$ cat src/rtl/bch_pkg.sv
// Field constants, types and GF(16) helpers for the BCH(15,7) t=2 decoder.
package bch_pkg;
   localparam int N = 15;
   localparam int K = 7;
   localparam logic [3:0] GF_POLY    = 4'b0011;  // x^4 term implicit
   localparam logic [3:0] ALPHA_INV1 = 4'h9;     // alpha^14 = alpha^-1
   localparam logic [3:0] ALPHA_INV2 = 4'hD;     // alpha^13 = alpha^-2

   typedef logic [3:0] gf_t;

   typedef enum logic [1:0] {
      IDLE   = 2'd0,
      SEARCH = 2'd1,
      DONE   = 2'd2
   } chien_state_t;

   // Shift-and-add product; with one constant operand this folds to a pure XOR network.
   function automatic gf_t gf_mul(input gf_t a, input gf_t b);
      gf_t p;
      gf_t s;
      p = '0;
      s = a;
      for (int i = 0; i < 4; i++) begin
         if (b[i]) p = p ^ s;
         s = s[3] ? ({s[2:0], 1'b0} ^ GF_POLY) : {s[2:0], 1'b0};
      end
      return p;
   endfunction
endpackage

$ cat src/rtl/gf_mul_const.sv
// GF(16) multiply by a constant chosen at elaboration time; combinational.
module gf_mul_const
   import bch_pkg::*;
#(
   parameter gf_t C = 4'h1
) (
   input  logic [3:0] a,
   output logic [3:0] y
);
   assign y = gf_mul(a, C);
endmodule

$ cat src/rtl/chien_search.sv
// Chien root search for BCH(15,7) t=2: one position per cycle, result 16 cycles after acceptance,
// held under out_valid until out_ready. Define CHIEN_CORRECT_EN to build the codeword corrector.
module chien_search
   import bch_pkg::*;
(
   input  logic        clk,
   input  logic        rst,
   input  logic        in_valid,
   output logic        in_ready,
   input  logic [3:0]  l1,
   input  logic [3:0]  l2,
   input  logic [14:0] cw_i,
   output logic        out_valid,
   input  logic        out_ready,
   output logic [14:0] err_vec,
   output logic [1:0]  err_cnt,
   output logic        fail,
   output logic [14:0] cw_o
);
   chien_state_t state, state_nx;
   gf_t         t1, t2, t1_nx, t2_nx;
   logic [3:0]  pos;
   logic [1:0]  deg;
   logic        hit;
   logic        last;
   logic [1:0]  cnt_nx;
   logic [14:0] vec_nx;

   gf_mul_const #(.C(ALPHA_INV1)) u_mul_t1 (.a(t1), .y(t1_nx));
   gf_mul_const #(.C(ALPHA_INV2)) u_mul_t2 (.a(t2), .y(t2_nx));

   assign hit  = ((4'h1 ^ t1 ^ t2) == 4'h0);
   assign last = (pos == 4'd14);

   always_comb begin
      cnt_nx = err_cnt;
      vec_nx = err_vec;
      if (hit) begin
         vec_nx[pos] = 1'b1;
         if (err_cnt != 2'd3) cnt_nx = err_cnt + 2'd1;
      end
   end

   always_ff @(posedge clk) begin
      if (rst) state <= IDLE;
      else     state <= state_nx;
   end

   always_comb begin
      state_nx = state;
      case (state)
         IDLE:    if (in_valid) state_nx = SEARCH;
         SEARCH:  if (last)     state_nx = DONE;
         DONE:    if (out_ready) state_nx = IDLE;
         default: state_nx = IDLE;
      endcase
   end

   always_comb begin
      in_ready  = (state == IDLE);
      out_valid = (state == DONE);
   end

   always_ff @(posedge clk) begin
      if (rst) begin
         t1      <= '0;
         t2      <= '0;
         pos     <= '0;
         deg     <= '0;
         err_vec <= '0;
         err_cnt <= '0;
         fail    <= 1'b0;
      end else begin
         case (state)
            IDLE: if (in_valid) begin
               t1      <= l1;
               t2      <= l2;
               pos     <= '0;
               deg     <= (l2 != 4'h0) ? 2'd2 : ((l1 != 4'h0) ? 2'd1 : 2'd0);
               err_vec <= '0;
               err_cnt <= '0;
               fail    <= 1'b0;
            end
            SEARCH: begin
               t1      <= t1_nx;
               t2      <= t2_nx;
               pos     <= pos + 4'd1;
               err_vec <= vec_nx;
               err_cnt <= cnt_nx;
               if (last) fail <= (cnt_nx != deg);
            end
            default: ;
         endcase
      end
   end

`ifdef CHIEN_CORRECT_EN
   logic [14:0] cw_q;

   always_ff @(posedge clk) begin
      if (rst) begin
         cw_q <= '0;
         cw_o <= '0;
      end else begin
         if (state == IDLE && in_valid) cw_q <= cw_i;
         // Uncorrectable words pass through untouched rather than being mis-corrected.
         if (state == SEARCH && last) cw_o <= (cnt_nx != deg) ? cw_q : (cw_q ^ vec_nx);
      end
   end
`else
   logic unused_cw;
   assign unused_cw = ^cw_i;
   assign cw_o      = '0;
`endif
endmodule
$ cat config.mk
export PLATFORM = ihp-sg13g2
export DESIGN_NAME = chien_search
export DESIGN_NICKNAME = d
export VERILOG_FILES = /design/src/rtl/bch_pkg.sv /design/src/rtl/gf_mul_const.sv /design/src/rtl/chien_search.sv
export SDC_FILE = /design/constraint.sdc
export NUM_CORES = 1
export LEC_CHECK = 0
export CAP_MARGIN = 20
export CORE_MARGIN = 25
export CORE_UTILIZATION = 35
export DETAILED_ROUTE_END_ITERATION = 8
export DONT_BUFFER_PORTS = 1
export SYNTH_ARGS = -nofsm -noshare
export SYNTH_HDL_FRONTEND = slang
export SYNTH_SLANG_ARGS = --single-unit
$ cat constraint.sdc
create_clock -name clk -period 1.2 [get_ports clk]
set_input_delay 0 -clock clk [delete_from_list [all_inputs] [get_ports clk]]
set_output_delay 0 -clock clk [all_outputs]
set_load 0.1 [all_outputs]
==> run_results.csv, run 1 <==
group,metric,value,unit
timing,maxSlewViolCount,0,
timing,clock-skew-final,0.00419,ns
cts,clock_sinks,34,
synth,syn_avg_cell_area,15.9,um2
setup_path,cp-end-kind,"register",
global_route,grt_start_max_net_pins,18,
cts,cts-htree-levels,3,
setup_path,worstPathArrival,1.26,ns
synth,seq_area_frac_synth,50.8,%
final_layout,drive_gt1_share,8.90,%
synth,synth_area,3280,um2
global_route,grt_pass1_wl,9930,um
synth,yosys-top-cells-area,"dfrbpq_1 (51%), nor2_1 (8.6%), a21oi_1 (6.6%), buf_1 (4.0%), mux2_1 (3.9%)",
timing,slew_headroom,82.3,%
status,outcome,"completed",
drt,drtIter0Drc,89,
synth,synth_compound_gate_area_share,11.2,%
drt,wl_metal2,3730,um
synth,syn_inst,206,
setup_path,crit_family,"simple AND/OR/NAND/NOR gates",
drt,vias_per_cell,5.27,
drt,first_pass_iters,4,
setup_path,cp.depth,7,
timing,timing.final.ws_setup,0.0439,ns
hold_path,hold_path_depth,3,
setup_path,slowest_delay,0.22,ns
power,fin_total_pwr,2.49,mW
setup_path,worstPathCellList,"xnor2_1 -> nand4_1 -> buf_4 -> buf_8 -> mux2_1 -> nand3_1 -> and4_1",
synth,yosys_register_bits,34,
floorplan,ios,62,
final_layout,nets,315,
setup_path,cp.required,1.31,ns
setup_path,cp_max_fo,4,
timing,final.setup.tns,0,ns
synth,synth_simple_gate_area_share,22.9,%
floorplan,fp.coreArea,9070,um2
timing,worst_pin_slew,0.444,ns
setup_path,path_buf_inv,2,
drt,highest_layer,"Metal5",
setup_path,worst_path_max_delay_cell,"dfrbpq_1",
timing,finalHoldViolCount,0,
timing,timing.hold.ws,0.00466,ns
global_route,antenna_found_initial,0,
drt,drc,0,
placement,place_congestion,0.492,
final_layout,stdcell_count,292,
cts,clock_latency,0.23,ns
timing,drv_fanout,0,
final_layout,final_area,4060,um2
placement,placed_cells,260,
floorplan,n_tap_cell,0,
cts,clockRootBuffer,"buf_4",
synth,synth_top_area_share,50.8,%
synth,yosys.area.top_type,"dfrbpq_1",
cts,cts_tree,"done",
placement,portBuffers,0,
drt,vias,1538,
drt,wl_metal3,2820,um
synth,synth.mux.area_fraction,3.87,%
placement,post-dp-hpwl,5030,um
cts,path_clk_slew,0.04,ns
final_layout,postLayoutCoreUtil,44.7,%
setup_path,cp-start-kind,"register",
timing,grt_setup_unrepaired,"true",
floorplan,rows,25,
timing,finalSetupViolCount,0,
drt,wl,6730,um
synth,synth_xor_area_share,3.54,%
setup_path,rr_worst_depth,7,
hold_path,min_path_type,"input pin to register",
power,p_per_area,613,nW/um2
power,leakage,330,nW
floorplan,initial_core_util,36.1,%
cts,clock_path_buffers,2,
synth,yosysWarningCount,1,
global_route,overflow,0,
cts,cts_buffers,9,
placement,pre_cts_slack,0.00375,ns
floorplan,die_w,147,um
power,ir_drop,3.75,mV
placement,placed_cell_area,3670,um2
final_layout,n_antenna_cell,0,
synth,yosysUniqueCellTypes,32,
drt,antenna_left,0,
setup_path,setup.worst_path.class,"register to register",
drt,routedWlPerCell,23.0,um
drt,wl_metal4,168,um
synth,synth_comb_area_leader,"simple AND/OR/NAND/NOR gates",
global_route,track_usage,4.25,%
final_layout,area_delta_synth_final,23.7,%
timing,max_freq,865,MHz
global_route,grt_pass1_vias,1533,
timing,fin_crit,1.16,ns
timing,finalCritPeriodShare,96.3,%
floorplan,dieHeight,147,um
floorplan,fp.dieArea,21500,um2
run,maxCapViolCount,0,
-- area by class of cell --
type	count	area, um2
clock inverters	6	32.7
clock buffers	9	131
tie cells	49	356
fillers	548	5020
inverters	9	49.0
multi-input cells	138	1380
flip-flops and latches	34	1670
repair buffers	47	441
-- placed cells by master, fill, tap and decap left out, types with 6 or more instances in the layout --
cell type,Yosys,final
nor2_1,39,37
dlygate4sd3_1,0,8
inv_1,9,15
dfrbpq_1,34,32
buf_1,18,35
nor3_1,7,7
a21oi_1,24,24
tielo,1,15
tiehi,1,34
buf_4,2,10
nand3_1,6,6
o21ai_1,10,10
mux2_1,7,7
nand2b_1,6,6
-- cell usage after synthesis --
library cell and number:
nor2b_1 3, tielo 1, nand2_1 5, buf_1 18, buf_4 2, a221oi_1 1, nor4_1 2, nand3b_1 1
nand3_1 6, tiehi 1, and3_1 1, dfrbpq_1 34, nor2_1 39, o21ai_1 10, nand4_1 2, a21oi_1 24
nand2_2 1, nand2b_1 6, or3_1 1, nor3_1 7, mux2_1 7, nor4_2 2, nor3_2 2, a22oi_1 3
xor2_1 3, and2_1 3, and4_1 1, a21o_1 1, nor2_2 2, xnor2_1 5, inv_1 9, buf_2 3
-- metal layers --
layer | GRT usage [%] | vias to the layer above
Metal2 | 11.0 | 692
Metal1 | - | 822
Metal4 | 0 | 2
Metal3 | 6.56 | 22
Metal5 | 0 | -
-- power by group --
part	switching (mW)	internal, mW
Combinational	0.218	0.0974
Sequential	0.0247	1.57
Clock	0.282	0.289
Total	0.525	1.96
-- cell families (layout without fill, tap and decap cells) --
logic type	Yosys count	after routing
and+or+nand+nor	84	84
buffers and inverters	32	71
other	2	49
xor gates and xnor gates	8	8
DFF	34	34
muxes	7	7
AOI/OAI and AO/OA	39	39
-- registers in the layout (all words and copies together), names as in the netlist --
register  flops
pos           4
fail          1
t2            4
t1            4
err_vec      15
err_cnt       2
deg           2
state         2
-- worst register-to-register path: cells and delay by family (launching register included) --
kind / cells / stage delay [ns]
xor+xnor: 1 / 0.11
flops: 1 / 0.22
simple gates: 3 / 0.36
buf+inv: 2 / 0.22
mux: 1 / 0.13
-- worst paths after layout --
| path | from | endpoint | slack, ns |
|---|---|---|---|
| hold / removal | l2[0] | t2[0] | 0.005 |
| setup reg to reg | t2[1] | fail | 0.04 |
| setup / recovery | t2[1] | fail | 0.04 |
| hold reg to reg | err_vec[2] | err_vec[2] | 0.28 |
-- what timing repair did --
item                                    in CTS  in global routing
setup buffers                                2                  5
hold buffers                                 5                  3
pin swaps                                    2                 12
endpoints found under the setup margin       4                 20
hold endpoints to repair                    19                  3
gates resized for setup                      1                  4
No activity file was read; power rests on OpenSTA's default activity.
==> inputs of run 2 (changes only) <==
==> constraint.sdc (replaced) <==
create_clock -name clk -period 1.2 [get_ports clk]
set_input_delay 0.18 -clock clk [delete_from_list [all_inputs] [get_ports clk]]
set_output_delay 0.18 -clock clk [all_outputs]
set_load 0.1 [all_outputs]
==> run_results.csv, run 2 (synthesis gave the netlist of run 1 again) <==
group,metric,value,unit
status,outcome,"completed",
placement,portBuffers,0,
final_layout,multi_input_area,1380,um2
final_layout,largest_reg_flops,15,
final_layout,fillers,567,
timing,max_freq,870,MHz
global_route,grt_pass1_wl,10200,um
timing,timing.final.ws_setup,0.0502,ns
timing,fin_crit,1.15,ns
power,ir_drop,2.63,mV
power,p_per_area,625,nW/um2
run,maxCapViolCount,0,
global_route,antenna_found_initial,0,
placement,place_congestion,0.492,
timing,maxSlewViolCount,0,
hold_path,min_path_type,"input pin to register",
floorplan,ios,62,
drt,vias,1502,
drt,first_pass_iters,4,
timing,drv_fanout,0,
cts,clock_path_buffers,2,
setup_path,r2r_end,"fail",
setup_path,rr_worst_depth,7,
floorplan,rows,25,
placement,placed_cell_area,3700,um2
timing,finalHoldViolCount,0,
timing,slew_headroom,83.3,%
power,leakage,331,nW
placement,post-dp-hpwl,5150,um
drt,antenna_left,0,
final_layout,final_cell_mix,"nor2_1 (37), tiehi (34), dfrbpq_1 (27), a21oi_1 (24), buf_2 (20)",
final_layout,n_antenna_cell,0,
hold_path,hold_path_depth,1,
drt,vias_per_cell,5.35,
floorplan,fp.coreArea,9070,um2
setup_path,cp-start-kind,"register",
placement,pre_cts_slack,0.0193,ns
drt,wl_metal3,2830,um
drt,drtIter0Drc,60,
cts,clock_latency,0.23,ns
final_layout,top_register,"err_vec",
timing,grt_setup_unrepaired,"true",
cts,cts-htree-levels,3,
power,fin_total_pwr,2.47,mW
floorplan,dieHeight,147,um
global_route,track_usage,4.35,%
timing,finalCritPeriodShare,95.8,%
final_layout,final_area,3950,um2
cts,path_clk_slew,0.04,ns
cts,clockRootBuffer,"buf_4",
global_route,grt_start_max_net_pins,18,
floorplan,n_tap_cell,0,
setup_path,r2r_slack,0.05,ns
drt,wl,6610,um
floorplan,initial_core_util,36.1,%
setup_path,cp_max_fo,5,
setup_path,cp-end-kind,"register",
timing,timing.hold.ws,0.0106,ns
final_layout,seq_area,1680,um2
global_route,grt_pass1_vias,1569,
setup_path,reg2reg_from,"t1[1]",
drt,wl_metal2,3720,um
cts,clock_sinks,34,
setup_path,setup.worst_path.class,"register to register",
setup_path,cp.required,1.31,ns
final_layout,area_delta_synth_final,20.4,%
timing,worst_pin_slew,0.419,ns
cts,cts_buffers,9,
drt,wl_metal4,51,um
global_route,overflow,0,
drt,drc,0,
setup_path,worstPathArrival,1.26,ns
floorplan,fp.dieArea,21500,um2
final_layout,drive_gt1_share,17.1,%
final_layout,nets,304,
drt,routedWlPerCell,23.5,um
hold_path,min_from,"rst",
final_layout,final_common_cell,"nor2_1",
timing,clock-skew-final,0.00363,ns
hold_path,holdPathEnd,"pos[0]",
floorplan,die_w,147,um
cts,cts_tree,"done",
timing,finalSetupViolCount,0,
[run 2: cell types whose count changed in the layout (fill, tap and decap cells not counted), sizes merged]
cell	delta
buf	-5
dlygate4sd3	-6
[run 2: metal layers]
layer,GRT usage [%],part of all wire (%),vias to the layer above
Metal1,-,-,803
Metal4,0,0.77,0
Metal3,6.63,43,8
Metal2,11.3,56,691
Metal5,0,0,-
[run 2: worst max path at each step]
stage / start / end
final: t1[1] / fail
after floorplan: err_cnt[1] / fail
after global placement: t2[0] / err_vec[8]
after detailed placement: t2[0] / err_vec[8]
after CTS: t2[0] / err_vec[8]
after global routing: t1[1] / err_vec[12]
[run 2: critical path, stage by stage, from the launching register on]
cell and delay, ns:
dfrbpq_2 0.21, xnor2_1 0.10, nand4_1 0.16, buf_4 0.13, buf_2 0.10, mux2_1 0.13, nand3_1 0.05, and4_1 0.16
[run 2: area by class of cell]
class | instances | share of cell area, %
Clock buffer | 9 | 3.31
Sequential cell | 34 | 42.5
Inverter | 9 | 1.24
Clock inverter | 6 | 0.828
Tie cell | 49 | 9.01
Multi-Input combinational cell | 138 | 34.9
Timing Repair Buffer | 36 | 8.18
[run 2: what timing repair did]
action	CTS	global route
setup buffers	0	4
hold buffers	0	2
endpoints found under the setup margin	0	18
resized for setup	0	10
hold endpoints to repair	0	2
[run 2: through the flow]
| stage | setup TNS [ns] | cells | util [%] |
|---|---|---|---|
| after CTS | 0 | 275 | 42.6 |
| final | 0 | 281 | 43.5 |
| after global routing | -0.206 | 281 | 43.5 |
| after floorplan | 0 | 253 | - |
| after detailed placement | 0 | 260 | 40.8 |
| after global placement | 0 | 260 | 40.8 |
[run 2: report_power, final]
group	internal (mW)	switching, mW	total [mW]
Combinational	0.0799	0.208	0.288
Clock	0.289	0.283	0.573
Sequential	1.58	0.0271	1.61
